$ cat src/rtl/regfile_pkg.sv
// Shared widths, constants and FSM state type for the register-file controller.
package regfile_pkg;
  localparam int unsigned REG_AW = 5;
  localparam int unsigned REG_DW = 32;
  localparam logic [REG_AW-1:0] REG_ZERO = REG_AW'(0);

  typedef enum logic [1:0] {
    INIT   = 2'd0,
    RUN    = 2'd1,
    DBG_RD = 2'd2
  } state_e;
endpackage

$ cat src/rtl/regfile_if.sv
// Bundle of pipeline, debug and register-file signals around regfile_ctrl.
//   master : pipeline/debug requester and register file (drives requests, rf_rd*)
//   slave  : regfile_ctrl (drives read data, busy, debug ack, rf_* controls)
interface regfile_if;
  import regfile_pkg::*;

  logic              wb_we;
  logic [REG_AW-1:0] wb_addr;
  logic [REG_DW-1:0] wb_data;
  logic [REG_AW-1:0] rs_addr;
  logic [REG_AW-1:0] rt_addr;
  logic [REG_DW-1:0] rs_data;
  logic [REG_DW-1:0] rt_data;
  logic              busy;
  logic              dbg_req;
  logic              dbg_wr;
  logic [REG_AW-1:0] dbg_addr;
  logic [REG_DW-1:0] dbg_wdata;
  logic              dbg_ack;
  logic [REG_DW-1:0] dbg_rdata;
  logic [REG_AW-1:0] rf_a1;
  logic [REG_AW-1:0] rf_a2;
  logic [REG_AW-1:0] rf_a3;
  logic [REG_DW-1:0] rf_wd;
  logic              rf_we;
  logic [REG_DW-1:0] rf_rd1;
  logic [REG_DW-1:0] rf_rd2;

  modport master (
    output wb_we, wb_addr, wb_data, rs_addr, rt_addr,
           dbg_req, dbg_wr, dbg_addr, dbg_wdata, rf_rd1, rf_rd2,
    input  rs_data, rt_data, busy, dbg_ack, dbg_rdata,
           rf_a1, rf_a2, rf_a3, rf_wd, rf_we
  );

  modport slave (
    input  wb_we, wb_addr, wb_data, rs_addr, rt_addr,
           dbg_req, dbg_wr, dbg_addr, dbg_wdata, rf_rd1, rf_rd2,
    output rs_data, rt_data, busy, dbg_ack, dbg_rdata,
           rf_a1, rf_a2, rf_a3, rf_wd, rf_we
  );
endinterface

$ cat src/rtl/regfile_bypass.sv
// Write-to-read forwarding for a synchronous-read register file.
// Registers the write committed this cycle and the read addresses issued this
// cycle; next cycle the raw register-file data is replaced by the forwarded
// write on an address match, and address 0 always reads as zero.
//   clk, reset        : clock, async active-high reset
//   i_we/i_wa/i_wd    : write port as presented to the register file
//   i_ra1/i_ra2       : read addresses presented to the register file
//   i_rd1/i_rd2       : register file read data (one cycle later)
//   o_rd1/o_rd2       : corrected read data
//   o_dbg_rd          : corrected data for port 1 (shared with debug reads)
module regfile_bypass
  import regfile_pkg::*;
(
  input  logic              clk,
  input  logic              reset,
  input  logic              i_we,
  input  logic [REG_AW-1:0] i_wa,
  input  logic [REG_DW-1:0] i_wd,
  input  logic [REG_AW-1:0] i_ra1,
  input  logic [REG_AW-1:0] i_ra2,
  input  logic [REG_DW-1:0] i_rd1,
  input  logic [REG_DW-1:0] i_rd2,
  output logic [REG_DW-1:0] o_rd1,
  output logic [REG_DW-1:0] o_rd2,
  output logic [REG_DW-1:0] o_dbg_rd
);
  logic              r_wvld;
  logic [REG_AW-1:0] r_wa;
  logic [REG_DW-1:0] r_wd;
  logic [REG_AW-1:0] r_ra1;
  logic [REG_AW-1:0] r_ra2;

  // Capture the write and the read addresses of the current cycle.
  always_ff @(posedge clk or posedge reset) begin
    if (reset) begin
      r_wvld <= 1'b0;
      r_wa   <= REG_ZERO;
      r_wd   <= '0;
      r_ra1  <= REG_ZERO;
      r_ra2  <= REG_ZERO;
    end else begin
      r_wvld <= i_we;
      r_wa   <= i_wa;
      r_wd   <= i_wd;
      r_ra1  <= i_ra1;
      r_ra2  <= i_ra2;
    end
  end

  // Address 0 dominates, then forwarding, then the array output.
  always_comb begin
    o_rd1 = i_rd1;
    o_rd2 = i_rd2;
    if (r_ra1 == REG_ZERO)             o_rd1 = '0;
    else if (r_wvld && (r_wa == r_ra1)) o_rd1 = r_wd;
    if (r_ra2 == REG_ZERO)             o_rd2 = '0;
    else if (r_wvld && (r_wa == r_ra2)) o_rd2 = r_wd;
  end

  assign o_dbg_rd = o_rd1;
endmodule

$ cat src/rtl/regfile_ctrl.sv
// Register-file controller: clears all registers after reset, arbitrates the
// single write port between pipeline writeback and debug writes, serves debug
// reads by borrowing read port 1 for one stalled cycle, and forwards writes to
// same-cycle reads.
//   clk, reset : clock, async active-high reset
//   bus        : regfile_if.slave (pipeline, debug and register-file signals)
// Build option: define REGFILE_DBG_EN to enable the debug port and DBG_RD state;
// without it debug inputs are ignored and dbg_ack/dbg_rdata stay 0.
module regfile_ctrl
  import regfile_pkg::*;
#(
  parameter int unsigned NUM_REGS = 32
) (
  input  logic     clk,
  input  logic     reset,
  regfile_if.slave bus
);
  localparam int unsigned CW = (NUM_REGS > 1) ? $clog2(NUM_REGS) : 1;

  state_e            r_state;
  state_e            w_state_nxt;
  logic [CW-1:0]     r_cnt;
  logic              w_rf_we;
  logic [REG_AW-1:0] w_rf_a1;
  logic [REG_AW-1:0] w_rf_a3;
  logic [REG_DW-1:0] w_rf_wd;
  logic              w_busy;
  logic              w_dbg_ack;
  logic [REG_DW-1:0] w_dbg_rdata;
  logic [REG_DW-1:0] w_rs_data;
  logic [REG_DW-1:0] w_rt_data;
  logic [REG_DW-1:0] w_byp_dbg;

  // State register.
  always_ff @(posedge clk or posedge reset) begin
    if (reset) r_state <= INIT;
    else       r_state <= w_state_nxt;
  end

  // Clear-sweep address counter, only advances in INIT.
  always_ff @(posedge clk or posedge reset) begin
    if (reset)                r_cnt <= '0;
    else if (r_state == INIT) r_cnt <= r_cnt + CW'(1);
    else                      r_cnt <= '0;
  end

  // Next state and write-port / read-port-1 steering.
  always_comb begin
    w_state_nxt = r_state;
    w_rf_we     = bus.wb_we && (bus.wb_addr != REG_ZERO);
    w_rf_a1     = bus.rs_addr;
    w_rf_a3     = bus.wb_addr;
    w_rf_wd     = bus.wb_data;
    w_busy      = 1'b0;
    w_dbg_ack   = 1'b0;
    case (r_state)
      INIT: begin
        w_busy  = 1'b1;
        w_rf_we = !reset;
        w_rf_a3 = REG_AW'(r_cnt);
        w_rf_wd = '0;
        if (r_cnt == CW'(NUM_REGS - 1)) w_state_nxt = RUN;
      end
      RUN: begin
`ifdef REGFILE_DBG_EN
        if (bus.dbg_req) begin
          if (bus.dbg_wr) begin
            // Debug write only takes the port when writeback leaves it free.
            if (!bus.wb_we) begin
              w_rf_we   = (bus.dbg_addr != REG_ZERO);
              w_rf_a3   = bus.dbg_addr;
              w_rf_wd   = bus.dbg_wdata;
              w_dbg_ack = 1'b1;
            end
          end else begin
            w_busy      = 1'b1;
            w_rf_a1     = bus.dbg_addr;
            w_state_nxt = DBG_RD;
          end
        end
`endif
      end
      DBG_RD: begin
`ifdef REGFILE_DBG_EN
        w_dbg_ack = 1'b1;
`endif
        w_state_nxt = RUN;
      end
      default: w_state_nxt = INIT;
    endcase
  end

  regfile_bypass u_bypass (
    .clk      (clk),
    .reset    (reset),
    .i_we     (w_rf_we),
    .i_wa     (w_rf_a3),
    .i_wd     (w_rf_wd),
    .i_ra1    (w_rf_a1),
    .i_ra2    (bus.rt_addr),
    .i_rd1    (bus.rf_rd1),
    .i_rd2    (bus.rf_rd2),
    .o_rd1    (w_rs_data),
    .o_rd2    (w_rt_data),
    .o_dbg_rd (w_byp_dbg)
  );

`ifdef REGFILE_DBG_EN
  logic [REG_DW-1:0] r_dbg_rdata;

  // Hold the last debug read result after the ack cycle.
  always_ff @(posedge clk or posedge reset) begin
    if (reset)                  r_dbg_rdata <= '0;
    else if (r_state == DBG_RD) r_dbg_rdata <= w_byp_dbg;
  end

  assign w_dbg_rdata = (r_state == DBG_RD) ? w_byp_dbg : r_dbg_rdata;
`else
  logic w_dbg_unused;
  assign w_dbg_unused = ^{bus.dbg_req, bus.dbg_wr, bus.dbg_addr, bus.dbg_wdata, w_byp_dbg};
  assign w_dbg_rdata  = '0;
`endif

  assign bus.rf_we     = w_rf_we;
  assign bus.rf_a1     = w_rf_a1;
  assign bus.rf_a2     = bus.rt_addr;
  assign bus.rf_a3     = w_rf_a3;
  assign bus.rf_wd     = w_rf_wd;
  assign bus.busy      = w_busy;
  assign bus.dbg_ack   = w_dbg_ack;
  assign bus.dbg_rdata = w_dbg_rdata;
  assign bus.rs_data   = w_rs_data;
  assign bus.rt_data   = w_rt_data;
endmodule

$ cat src/flat_wrapper.sv
// flat-port wrapper written by rule: the top's interface ports become plain ports
module regfile_ctrl_flat import regfile_pkg::*;
#(
  parameter int unsigned NUM_REGS = 32
)
  (clk, reset, bus_wb_we, bus_wb_addr, bus_wb_data, bus_rs_addr, bus_rt_addr, bus_dbg_req, bus_dbg_wr, bus_dbg_addr, bus_dbg_wdata, bus_rf_rd1, bus_rf_rd2, bus_rs_data, bus_rt_data, bus_busy, bus_dbg_ack, bus_dbg_rdata, bus_rf_a1, bus_rf_a2, bus_rf_a3, bus_rf_wd, bus_rf_we);
  regfile_if bus_i ();
  input  logic clk;
  input  logic reset;
  input wire logic [$bits(bus_i.wb_we)-1:0] bus_wb_we;
  input wire logic [$bits(bus_i.wb_addr)-1:0] bus_wb_addr;
  input wire logic [$bits(bus_i.wb_data)-1:0] bus_wb_data;
  input wire logic [$bits(bus_i.rs_addr)-1:0] bus_rs_addr;
  input wire logic [$bits(bus_i.rt_addr)-1:0] bus_rt_addr;
  input wire logic [$bits(bus_i.dbg_req)-1:0] bus_dbg_req;
  input wire logic [$bits(bus_i.dbg_wr)-1:0] bus_dbg_wr;
  input wire logic [$bits(bus_i.dbg_addr)-1:0] bus_dbg_addr;
  input wire logic [$bits(bus_i.dbg_wdata)-1:0] bus_dbg_wdata;
  input wire logic [$bits(bus_i.rf_rd1)-1:0] bus_rf_rd1;
  input wire logic [$bits(bus_i.rf_rd2)-1:0] bus_rf_rd2;
  output wire logic [$bits(bus_i.rs_data)-1:0] bus_rs_data;
  output wire logic [$bits(bus_i.rt_data)-1:0] bus_rt_data;
  output wire logic [$bits(bus_i.busy)-1:0] bus_busy;
  output wire logic [$bits(bus_i.dbg_ack)-1:0] bus_dbg_ack;
  output wire logic [$bits(bus_i.dbg_rdata)-1:0] bus_dbg_rdata;
  output wire logic [$bits(bus_i.rf_a1)-1:0] bus_rf_a1;
  output wire logic [$bits(bus_i.rf_a2)-1:0] bus_rf_a2;
  output wire logic [$bits(bus_i.rf_a3)-1:0] bus_rf_a3;
  output wire logic [$bits(bus_i.rf_wd)-1:0] bus_rf_wd;
  output wire logic [$bits(bus_i.rf_we)-1:0] bus_rf_we;
  assign bus_i.wb_we = bus_wb_we;
  assign bus_i.wb_addr = bus_wb_addr;
  assign bus_i.wb_data = bus_wb_data;
  assign bus_i.rs_addr = bus_rs_addr;
  assign bus_i.rt_addr = bus_rt_addr;
  assign bus_i.dbg_req = bus_dbg_req;
  assign bus_i.dbg_wr = bus_dbg_wr;
  assign bus_i.dbg_addr = bus_dbg_addr;
  assign bus_i.dbg_wdata = bus_dbg_wdata;
  assign bus_i.rf_rd1 = bus_rf_rd1;
  assign bus_i.rf_rd2 = bus_rf_rd2;
  assign bus_rs_data = bus_i.rs_data;
  assign bus_rt_data = bus_i.rt_data;
  assign bus_busy = bus_i.busy;
  assign bus_dbg_ack = bus_i.dbg_ack;
  assign bus_dbg_rdata = bus_i.dbg_rdata;
  assign bus_rf_a1 = bus_i.rf_a1;
  assign bus_rf_a2 = bus_i.rf_a2;
  assign bus_rf_a3 = bus_i.rf_a3;
  assign bus_rf_wd = bus_i.rf_wd;
  assign bus_rf_we = bus_i.rf_we;
  regfile_ctrl #(.NUM_REGS(NUM_REGS)) u_core (.clk(clk), .reset(reset), .bus(bus_i));
endmodule
$ cat config.mk
export PLATFORM = ihp-sg13g2
export DESIGN_NAME = regfile_ctrl_flat
export DESIGN_NICKNAME = d
export VERILOG_FILES = /design/src/rtl/regfile_pkg.sv /design/src/rtl/regfile_if.sv /design/src/rtl/regfile_bypass.sv /design/src/rtl/regfile_ctrl.sv /design/src/flat_wrapper.sv
export SDC_FILE = /design/constraint.sdc
export NUM_CORES = 1
export LEC_CHECK = 0
export BUFFER_PORTS_ARGS = -buffer_cell sg13g2_buf_2
export CAP_MARGIN = 20
export CORE_ASPECT_RATIO = 1.25
export CORE_MARGIN = 22
export CORE_UTILIZATION = 45
export CTS_CLUSTER_SIZE = 6
export DETAILED_ROUTE_END_ITERATION = 8
export GPL_TIMING_DRIVEN = 0
export PLACE_DENSITY = 0.87
export SLEW_MARGIN = 25
export SYNTH_ARGS = -nofsm -noshare
export SYNTH_HDL_FRONTEND = slang
export SYNTH_SLANG_ARGS = --single-unit
export TNS_END_PERCENT = 1
$ cat constraint.sdc
create_clock -name clk -period 2.3 [get_ports clk]
set_input_delay 0.46 -clock clk [delete_from_list [all_inputs] [get_ports clk]]
set_output_delay 0.46 -clock clk [all_outputs]
set_load 0.02 [all_outputs]
==> parameters.txt, run 1 <==
Parameter                              Value

Layout
  Number of nets at the end of the flow    878
  Number of cells in the finished layout apart from fillers    around 730
  Share of post-route cells with drive strength above 1    between 30% and 40%
  Commonest non-fill, non-tap cells in the layout    232 x buf_2, 125 x buf_1, 67 x o21ai_1
  Number of antenna repair diodes    0
  Post-route standard cell area excluding fillers    0.008609 mm²
  Most common cell after layout, fill and taps aside    buf_2
  Layout overhead on the synthesized area    47.31%

Route
  Wire per inst    28.41 µm
  Detailed Route Iter0 Violations    223
  Routed Metal4 length    556 µm
  Number of vias per cell after detailed routing    ~5.4
  Metal3 wire len    ~8500 µm
  Final WL    between 20000 and 25000 µm
  Total number of vias    slightly below 4000
  Number of optimization iterations in the first detailed-route pass    4
  Count of nets left with antenna violations after detail routing    0
  Metal2 routed wirelength after detailed routing    roughly 12000 µm
  Post-detailed-route DRC marker count    0

Clock network
  Clock tree from TritonCTS    built
  Clock tree root driver cell    buf_4
  Clock-pin slew on the worst setup and hold paths    roughly 0.05 ns
  Count of hold-fix buffers inserted at cts    0
  # H-tree levels    3
  Number of buffers on the longest clock path    2
  Clock latency on the worst-skew pair    about 0.23 ns
  Post-CTS Repair Setup Buffers    0
  Clock tree sinks    54
  CTS Buf Count    9
  Quantity of gates resized following cts    0

Synth
  Post-synthesis simple-gate area fraction    28.59%
  Warning count from the yosys run    1
  Multiplexer share of the synthesized area    1.242%
  Cell accounting for the most synthesized area    dfrbpq_1
  Main combinational cell family by area after synthesis    simple AND/OR/NAND/NOR gates
  Synthesized area divided by synthesized cell count    ~14 µm²
  Part of the Yosys area used for sequential elements    45.27%
  Synth Instances    409
  Area share of the largest cell type after synthesis    45.27%
  Count of distinct cell types in the synthesized netlist    17
  Post-synthesis compound-gate area fraction    10.40%
  Cell area after technology mapping    approximately 0.0058 mm²
  Number of flip-flops and latches in the synthesized netlist    54
  Parity-gate share of the synthesized area counting xor and xnor cells    about 3.5%
  Top area cells in the synthesized netlist    dfrbpq_1 45%, nand4_1 12%, o21ai_1 10%, buf_1 9.7%, nand2_1 8.2%

Setup path
  Launching element type of the critical path    register
  FF-to-FF setup slack    ~1.2 ns
  Capture point of the worst reg-to-reg path    u_core.u_bypass.r_wa[4]$_DFF_PP0_
  Worst Path Arrival    between 1.5 and 2 ns
  Worst setup path startpoint    u_core.u_bypass.r_wa[1]$_DFF_PP0_
  CP required    between 1.5 and 2 ns
  Class of the most critical setup path    reg2out
  Critical Path Fanout Max    8
  Category of the worst setup path capture point    primary output
  Capture point of the worst path    bus_rs_data[28]
  Worst r2r src    u_core.r_state[0]$_DFFE_PP0P_
  Number of cells on the worst reg-to-reg path    6

STA
  Clk_skew    0.004651 ns
  Tcrit/Tclk final    94.11%
  Transition at the pin with the smallest max-transition slack    roughly 0.33 ns
  Number of pins exceeding their max-slew limit in the final report    0
  Worst Hold Slack    approximately 0.32 ns
  Slew headroom    86.96%
  Highest Clock Rate    462.0 MHz
  Final Hold Vio Count    0
  Post-Route Setup TNS    0 ns
  Max-fanout violation count    0
  Total of endpoints with negative setup slack in the final report    0
  Fin crit period    2.165 ns
  Unrepaired setup endpoints after global routing    false

Place
  Area after DPL    between 0.008 and 0.009 mm²
  IO buf count    approximately 230
  Final Wtd Congestion    about 0.64
  Post-placement cell count    between 700 and 800
  Placed wire-length estimate after detailed placement    approximately 18000 µm

Power
  Areal power density over the cells    about 240 mW/mm²
  Leakage component of the power    310.0 nW
  Highest ir drop seen on vdd    between 3 and 4 mV

Floorplan
  Total core area    0.01269 mm²
  Horizontal die dimension    approximately 150 µm
  Number of top-level pins    299
  Height of the die    171.4 µm
  Initial Utilization    about 46%
  Die area    ~0.025 mm²
  Standard-cell row count    33
  Number of tap cells added at floorplan    0

Global routing
  Antenna violations before repair    0
  Global-route congestion overflow total    0
  Maximum number of pins on one net before global-route repair    11
  Via count of the first global-routing pass    ~4000
  Wire length of the first global-routing pass    29530 µm
  Overall fraction of global-route tracks in use    a little over a tenth

Flow run
  Max-capacitance violation count    0

Hold path
  Hold Crit Class    in2reg

Outcome
  Run status    finished, final reports clean
metal layers:
| layer | vias to the layer above | track usage [%] | share of wire (%) |
|---|---|---|---|
| Metal1 | 2037 | - | - |
| Metal2 | 1781 | 29.85 | 56 |
| Metal3 | 116 | 15.49 | 41 |
| Metal4 | 0 | 0.01902 | 2.7 |
| Metal5 | - | 0 | 0 |
flip-flops by register name, indices dropped and copies added (netlist names):
name / cells
u_core.u_bypass.r_ra2: 5
u_core.u_bypass.r_wvld: 1
u_core.u_bypass.r_wa: 5
u_core.u_bypass.r_ra1: 5
u_core.r_cnt: 5
u_core.r_state: 1
u_core.u_bypass.r_wd: 32
kinds of logic (layout without fill, tap and decap cells):
| group | Yosys count | in the layout |
|---|---|---|
| and+or+nand+nor | 182 | 182 |
| buffers and inverters | 87 | 371 |
| AOI/OAI and AO/OA | 67 | 67 |
| DFF | 54 | 54 |
| xor gates and xnor gates | 14 | 14 |
| muxes | 4 | 4 |
| other | 1 | 33 |
layout make-up:
type | count | area [µm²]
Buffer | 84 | 620.5
Clock buffer | 9 | 130.6
Clock inverter | 2 | 10.89
Fill cell | 652 | 4084
Inverter | 3 | 16.33
Multi-Input combinational cell | 267 | 2555
Sequential cell | 54 | 2645
Tie cell | 33 | 239.5
Timing Repair Buffer | 273 | 2391
worst max-delay path: stages (launching register included):
cell      delay, ns
dfrbpq_1       0.20
xor2_1         0.12
nor4_2         0.31
and2_1         0.15
buf_1          0.13
buf_2          0.13
buf_1          0.18
o21ai_1        0.12
buf_2          0.12
metrics by stage:
step	util (%)	power [mW]	setup slack [ns]
2_1_floorplan	-	1.520	0.6864
3_3_place_gp	64.02	1.699	0.3592
3_5_place_dp	66.65	1.721	0.3866
4_1_cts	67.77	2.051	0.1169
5_1_grt	67.82	2.114	0.01110
6_report	67.82	2.045	0.1354
how the worst min path moves through the flow:
| stage | from | to | slack (ns) | cells past startpoint |
|---|---|---|---|---|
| 2_1_floorplan | u_core.r_cnt[0]$_DFF_PP0_ | u_core.r_cnt[0]$_DFF_PP0_ | 0.30 | 1 |
| 3_3_place_gp | u_core.r_cnt[4]$_DFF_PP0_ | u_core.r_state[0]$_DFFE_PP0P_ | 0.32 | 2 |
| 3_5_place_dp | u_core.r_cnt[4]$_DFF_PP0_ | u_core.r_state[0]$_DFFE_PP0P_ | 0.33 | 2 |
| 4_1_cts | bus_rt_addr[0] | u_core.u_bypass.r_ra2[0]$_DFF_PP0_ | 0.30 | 1 |
| 5_1_grt | bus_rt_addr[2] | u_core.u_bypass.r_ra2[2]$_DFF_PP0_ | 0.28 | 1 |
| 6_report | bus_rt_addr[0] | u_core.u_bypass.r_ra2[0]$_DFF_PP0_ | 0.32 | 1 |
synthesized netlist by cell type:
| library cell | number |
|---|---|
| and2_1 | 36 |
| buf_1 | 78 |
| buf_2 | 6 |
| dfrbpq_1 | 54 |
| inv_1 | 3 |
| mux2_1 | 4 |
| nand2_1 | 66 |
| nand2b_1 | 3 |
| nand3_1 | 2 |
| nand4_1 | 65 |
| nor2_1 | 5 |
| nor4_1 | 3 |
| nor4_2 | 2 |
| o21ai_1 | 67 |
| tielo | 1 |
| xnor2_1 | 4 |
| xor2_1 | 10 |
power by group:
group,total (mW),switching [mW],internal [mW]
registers,1.29,0.0159,1.28
logic,0.423,0.248,0.175
clock network,0.330,0.184,0.147
Power figures use the tool's default switching activity.
==> inputs of run 2 (changes only) <==
--- a/config.mk
+++ b/config.mk
@@ -13,7 +13,7 @@
 export CTS_CLUSTER_SIZE = 6
 export DETAILED_ROUTE_END_ITERATION = 8
 export GPL_TIMING_DRIVEN = 0
-export PLACE_DENSITY = 0.87
+export PLACE_DENSITY = 0.95
 export SLEW_MARGIN = 25
 export SYNTH_ARGS = -nofsm -noshare
 export SYNTH_HDL_FRONTEND = slang
==> run 2 against run 1 <==
Critical path depth unchanged. Via count up 4.4%. Global-route usage up 0.65 points. First-iteration DRC count up 17%. Count of clock-buffer cells in the layout unchanged. Utilization up 0.17 points. Power up 0.35%. Register-to-register slack better by 0.05 ns. Wire length up 5.8%.
==> parameters.txt, run 2 (synthesis results as in run 1) <==
Parameter                              Value

Route
  Post-detailed-route DRC marker count    0
  Number of optimization iterations in the first detailed-route pass    5
  Total number of vias    a little over 4000
  Count of nets left with antenna violations after detail routing    0
  Final WL    about 22000 µm
  Number of vias per cell after detailed routing    about 5.6
  Detailed Route Iter0 Violations    261
  Wire per inst    ~30 µm

Clock network
  # H-tree levels    3
  Count of hold-fix buffers inserted at cts    0
  Clock latency on the worst-skew pair    0.24 ns
  CTS Buf Count    9
  Clock tree root driver cell    buf_4
  Clock tree from TritonCTS    built
  Clock-pin slew on the worst setup and hold paths    ~0.050 ns
  Number of buffers on the longest clock path    2
  Clock tree sinks    54
  Quantity of gates resized following cts    0

Power
  Sw Ratio    22.11%
  Final Total Pwr    approximately 2 mW
  Relative contribution of sequential cells to total power    between 60 and 70%
  Relative contribution of the clock network to total power    between 10% and 20%
  Highest ir drop seen on vdd    between 3 and 4 mV
  Leakage component of the power    304.8 nW
  Internal power    about 1.6 mW
  Areal power density over the cells    between 200 and 250 mW/mm²
  Combinational cell fraction of total power    a little over a fifth
  Switch Pwr    roughly 0.45 mW

Floorplan
  Number of top-level pins    approximately 300
  Height of the die    171.4 µm
  Standard-cell row count    33
  Die area    0.02501 mm²
  Initial Utilization    46.04%
  Number of tap cells added at floorplan    0
  Horizontal die dimension    roughly 150 µm
  Total core area    roughly 0.013 mm²

Setup path
  Class of the most critical setup path    reg2out
  Critical Path Fanout Max    8
  Worst path max stage delay    0.29 ns
  Library cell contributing the largest single delay on the critical path    nor4_2
  Launching element type of the critical path    register
  Cell-by-cell trace of the critical path    xor2_1 > nor4_2 > and2_1 > buf_1 > buf_2 > buf_1 > o21ai_1 > buf_2
  Worst Path Arrival    between 1.5 and 2 ns
  CP required    ~1.8 ns
  Category of the worst setup path capture point    primary output

Global routing
  Maximum number of pins on one net before global-route repair    9
  Via count of the first global-routing pass    between 3000 and 4000
  Wire length of the first global-routing pass    30670 µm
  Global-route congestion overflow total    0
  Overall fraction of global-route tracks in use    between 10% and 20%
  Antenna violations before repair    0

STA
  Final Hold Vio Count    0
  Total of endpoints with negative setup slack in the final report    0
  Post-Route Setup TNS    0 ns
  Final Worst Setup Slack    0.1789 ns
  Clk_skew    about 0.009 ns
  Slew headroom    88.14%
  Max-fanout violation count    0
  Transition at the pin with the smallest max-transition slack    ~0.30 ns
  Tcrit/Tclk final    92.22%
  Unrepaired setup endpoints after global routing    false
  Highest Clock Rate    471.5 MHz
  Number of pins exceeding their max-slew limit in the final report    0
  Fin crit period    about 2.1 ns

Layout
  Largest register FFs    32
  Number of antenna repair diodes    0
  Share of post-route cells with drive strength above 1    33.38%
  Most common cell after layout, fill and taps aside    buf_2
  Core Util, Final    around two thirds
  Register ranked first by flip-flop count    u_core.u_bypass.r_wd
  Layout overhead on the synthesized area    47.69%
  Number of nets at the end of the flow    881
  Commonest non-fill, non-tap cells in the layout    232 x buf_2, 128 x buf_1, 67 x o21ai_1

Hold path
  Hold Crit Class    in2reg

Place
  Placed wire-length estimate after detailed placement    19430 µm
  Final Wtd Congestion    0.6374
  IO buf count    226
  Setup WS pre-CTS    roughly 0.4 ns

Flow run
  Max-capacitance violation count    0

Outcome
  Run status    finished, final reports clean
-- run 2: per-stage QoR --
step / hold slack [ns] / area, µm² / cells
after detailed placement: 0.3369 / 8461 / 713
after floorplan: 0.2960 / 6076 / 441
after CTS: 0.3090 / 8602 / 724
after global routing: 0.2959 / 8631 / 728
final: 0.3188 / 8631 / 728
after global placement: 0.3249 / 8127 / 667
-- run 2: final timing paths --
kind	startpoint	to	slack, ns	cells past startpoint
setup / recovery	u_core.u_bypass.r_wa[3]$_DFF_PP0_	bus_rs_data[29]	0.18	8
hold / removal	bus_rs_addr[4]	u_core.u_bypass.r_ra1[4]$_DFF_PP0_	0.32	1
setup reg to reg	u_core.r_state[0]$_DFFE_PP0P_	u_core.u_bypass.r_wd[17]$_DFF_PP0_	1.24	5
hold reg to reg	u_core.r_cnt[0]$_DFF_PP0_	u_core.r_cnt[0]$_DFF_PP0_	0.35	1
max in group asynchronous	reset	u_core.u_bypass.r_ra2[2]$_DFF_PP0_	0.99	6
min in group asynchronous	reset	u_core.u_bypass.r_wvld$_DFF_PP0_	0.58	3
-- run 2: power groups by stage --
stage	registers, mW	logic [mW]	clock network [mW]
after floorplan	1.30	0.218	0
after global placement	1.31	0.392	0
after detailed placement	1.31	0.417	0
after CTS	1.29	0.418	0.340
after global routing	1.29	0.457	0.370
final	1.29	0.427	0.333
-- run 2: critical path: cells and delay by family (launching register included) --
| kind | cells | cell delay (ns) |
|---|---|---|
| buf+inv | 4 | 0.55 |
| xor+xnor | 1 | 0.12 |
| simple gates | 2 | 0.44 |
| flops | 1 | 0.20 |
| compound gates | 1 | 0.12 |
-- run 2: per-layer routing --
layer	wire length [µm]	GRT usage, %
Metal2	12270	33.10
Metal3	8110	14.78
Metal4	1364	0.7989
Metal5	43	0
-- run 2: area by class of cell --
type                    count  area (µm²)
flip-flops and latches     54        2645
repair buffers            276        2413
clock inverters             2       10.89
fillers                   665        4062
multi-input cells         267        2555
clock buffers               9       130.6
inverters                   3       16.33
tie cells                  33       239.5
plain buffers              84       620.5
-- run 2: repair_timing --
action / CTS / global route
hold endpoints to repair: 0 / 0
endpoints found under the setup margin: 0 / 6
setup buffers: 0 / 4
==> inputs of run 3 (changes only) <==
--- a/config.mk
+++ b/config.mk
@@ -12,7 +12,7 @@
 export CORE_UTILIZATION = 45
 export CTS_CLUSTER_SIZE = 6
 export DETAILED_ROUTE_END_ITERATION = 8
-export GPL_TIMING_DRIVEN = 0
+export GPL_TIMING_DRIVEN = 1
 export PLACE_DENSITY = 0.95
 export SLEW_MARGIN = 25
 export SYNTH_ARGS = -nofsm -noshare
==> run 3 against run 2 <==
Fmax rose by 1.5%. Design area fell by 6.1%. Largest cell class is now sequential cells. Sequential share of layout area rose by 2.0 points. Non-clock buffer count fell by 71. Critical path type unchanged.
==> parameters.txt, run 3 (synthesis results as in run 1) <==
Parameter                              Value

Outcome
  Run status    finished, final reports clean

Clock network
  # H-tree levels    3
  Clock-pin slew on the worst setup and hold paths    approximately 0.05 ns
  Count of hold-fix buffers inserted at cts    0
  Clock tree root driver cell    buf_4
  Post-CTS Repair Setup Buffers    0
  Clock tree sinks    54
  Quantity of gates resized following cts    0
  CTS Buf Count    9
  Clock tree from TritonCTS    built
  Number of buffers on the longest clock path    2
  Clock latency on the worst-skew pair    about 0.24 ns

Layout
  Number of cells in the finished layout apart from fillers    657
  Share of post-route cells with drive strength above 1    between 30% and 40%
  Filler cells    660
  Register ranked first by flip-flop count    u_core.u_bypass.r_wd
  Sequential Area    0.002645 mm²
  Post-route standard cell area excluding fillers    ~0.0081 mm²
  Largest register FFs    32
  Number of antenna repair diodes    0
  Area occupied by multi-input gates    0.002555 mm²
  Number of nets at the end of the flow    810
  Commonest non-fill, non-tap cells in the layout    227 x buf_2, 67 x o21ai_1, 66 x nand2_1
  Layout overhead on the synthesized area    38.71%
  Most common cell after layout, fill and taps aside    buf_2

Floorplan
  Die area    between 0.02 and 0.03 mm²
  Height of the die    ~170 µm
  Total core area    between 0.01 and 0.015 mm²
  Initial Utilization    46.04%
  Horizontal die dimension    roughly 150 µm
  Number of tap cells added at floorplan    0
  Number of top-level pins    between 200 and 300
  Standard-cell row count    33

Place
  Placed wire-length estimate after detailed placement    about 18000 µm
  IO buf count    about 230
  Post-placement cell count    646
  Final Wtd Congestion    0.6322
  Area after DPL    around 0.0080 mm²

STA
  Slew headroom    between 90 and 100%
  Highest Clock Rate    around 480 MHz
  Clk_skew    between 0.006 and 0.007 ns
  Final Hold Vio Count    0
  Transition at the pin with the smallest max-transition slack    ~0.24 ns
  Tcrit/Tclk final    90.89%
  Unrepaired setup endpoints after global routing    false
  Fin crit period    ~2.1 ns
  Max-fanout violation count    0
  Number of pins exceeding their max-slew limit in the final report    0
  Post-Route Setup TNS    0 ns
  Total of endpoints with negative setup slack in the final report    0

Global routing
  Overall fraction of global-route tracks in use    between 10% and 20%
  Antenna violations before repair    0
  Wire length of the first global-routing pass    around 28000 µm
  Maximum number of pins on one net before global-route repair    9
  Via count of the first global-routing pass    ~3600
  Global-route congestion overflow total    0

Setup path
  Worst Path Arrival    ~1.6 ns
  Launching element type of the critical path    register
  Capture point of the worst path    bus_rt_data[16]
  CP required    1.84 ns
  Worst r2r src    u_core.r_state[0]$_DFFE_PP0P_
  Number of cells on the worst reg-to-reg path    3
  Critical Path Fanout Max    8
  Capture point of the worst reg-to-reg path    u_core.u_bypass.r_wd[12]$_DFF_PP0_
  Category of the worst setup path capture point    primary output
  Worst setup path startpoint    u_core.u_bypass.r_wa[0]$_DFF_PP0_
  FF-to-FF setup slack    between 1 and 1.5 ns
  Class of the most critical setup path    reg2out

Power
  Highest ir drop seen on vdd    5.641 mV
  Relative contribution of sequential cells to total power    63.5%
  Switch Pwr    between 0.4 and 0.5 mW
  Leakage component of the power    339.9 nW
  Relative contribution of the clock network to total power    roughly 17%
  Combinational cell fraction of total power    19.7%
  Sw Ratio    22.25%
  Areal power density over the cells    about 250 mW/mm²
  Internal power    between 1.5 and 2 mW

Route
  Metal2 routed wirelength after detailed routing    ~11000 µm
  Number of vias per cell after detailed routing    between 5 and 6
  Number of optimization iterations in the first detailed-route pass    5
  Post-detailed-route DRC marker count    0
  Total number of vias    between 3000 and 4000
  Metal3 wire len    around 7700 µm
  Final WL    ~20000 µm
  Count of nets left with antenna violations after detail routing    0
  Detailed Route Iter0 Violations    300
  Wire per inst    around 31 µm
  Routed Metal4 length    1191 µm

Flow run
  Max-capacitance violation count    0

Hold path
  Min-Delay Startpoint    bus_rs_addr[0]
  Hold Crit Class    in2reg
[run 3: cell types whose count changed in the layout (fill, tap and decap cells not counted), sizes merged]
cell,delta
buf,-71
[run 3: cell type report]
class,instances,share of cell area (%)
tie cells,33,2.954
multi-input cells,267,31.51
flip-flops and latches,54,32.63
clock buffers,9,1.611
repair buffers,289,30.95
inverters,3,0.2014
clock inverters,2,0.1343
[run 3: power groups by stage]
| stage | sequential [mW] | clock, mW | combinational (mW) |
|---|---|---|---|
| 6_report | 1.29 | 0.341 | 0.401 |
| 5_1_grt | 1.29 | 0.375 | 0.428 |
| 4_1_cts | 1.29 | 0.348 | 0.397 |
| 3_5_place_dp | 1.31 | 0 | 0.395 |
| 3_3_place_gp | 1.30 | 0 | 0.382 |
| 2_1_floorplan | 1.30 | 0 | 0.218 |
[run 3: routing by layer]
metal | vias up | GRT usage, % | part of all wire, %
Metal5 | - | 0 | 0.015
Metal3 | 166 | 13.66 | 38
Metal1 | 1886 | - | -
Metal2 | 1779 | 29.33 | 56
Metal4 | 2 | 1.065 | 5.9
[run 3: how the worst min path moves through the flow]
| stage | endpoint | cells after the start |
|---|---|---|
| 2_1_floorplan | u_core.r_cnt[0]$_DFF_PP0_ | 1 |
| 3_3_place_gp | u_core.r_cnt[0]$_DFF_PP0_ | 1 |
| 3_5_place_dp | u_core.r_cnt[0]$_DFF_PP0_ | 1 |
| 4_1_cts | u_core.u_bypass.r_ra1[0]$_DFF_PP0_ | 1 |
| 5_1_grt | u_core.u_bypass.r_ra2[4]$_DFF_PP0_ | 1 |
| 6_report | u_core.u_bypass.r_ra1[0]$_DFF_PP0_ | 1 |
[run 3: stage by stage]
| stage | hold slack [ns] | worst slack, ns | util (%) | power [mW] |
|---|---|---|---|---|
| after floorplan | 0.2960 | 0.6864 | - | 1.520 |
| after global placement | 0.3232 | 0.5049 | 62.75 | 1.687 |
| after detailed placement | 0.3370 | 0.4520 | 62.75 | 1.702 |
| after CTS | 0.3017 | 0.1833 | 63.87 | 2.036 |
| after global routing | 0.2869 | 0.03027 | 63.87 | 2.096 |
| final | 0.3162 | 0.2096 | 63.87 | 2.034 |
[run 3: worst max-delay path: stages (launching register included)]
cell	delay (ns)
dfrbpq_1	0.21
xor2_1	0.11
nor4_2	0.25
buf_1	0.23
buf_1	0.20
nand4_1	0.18
o21ai_1	0.08
buf_2	0.14
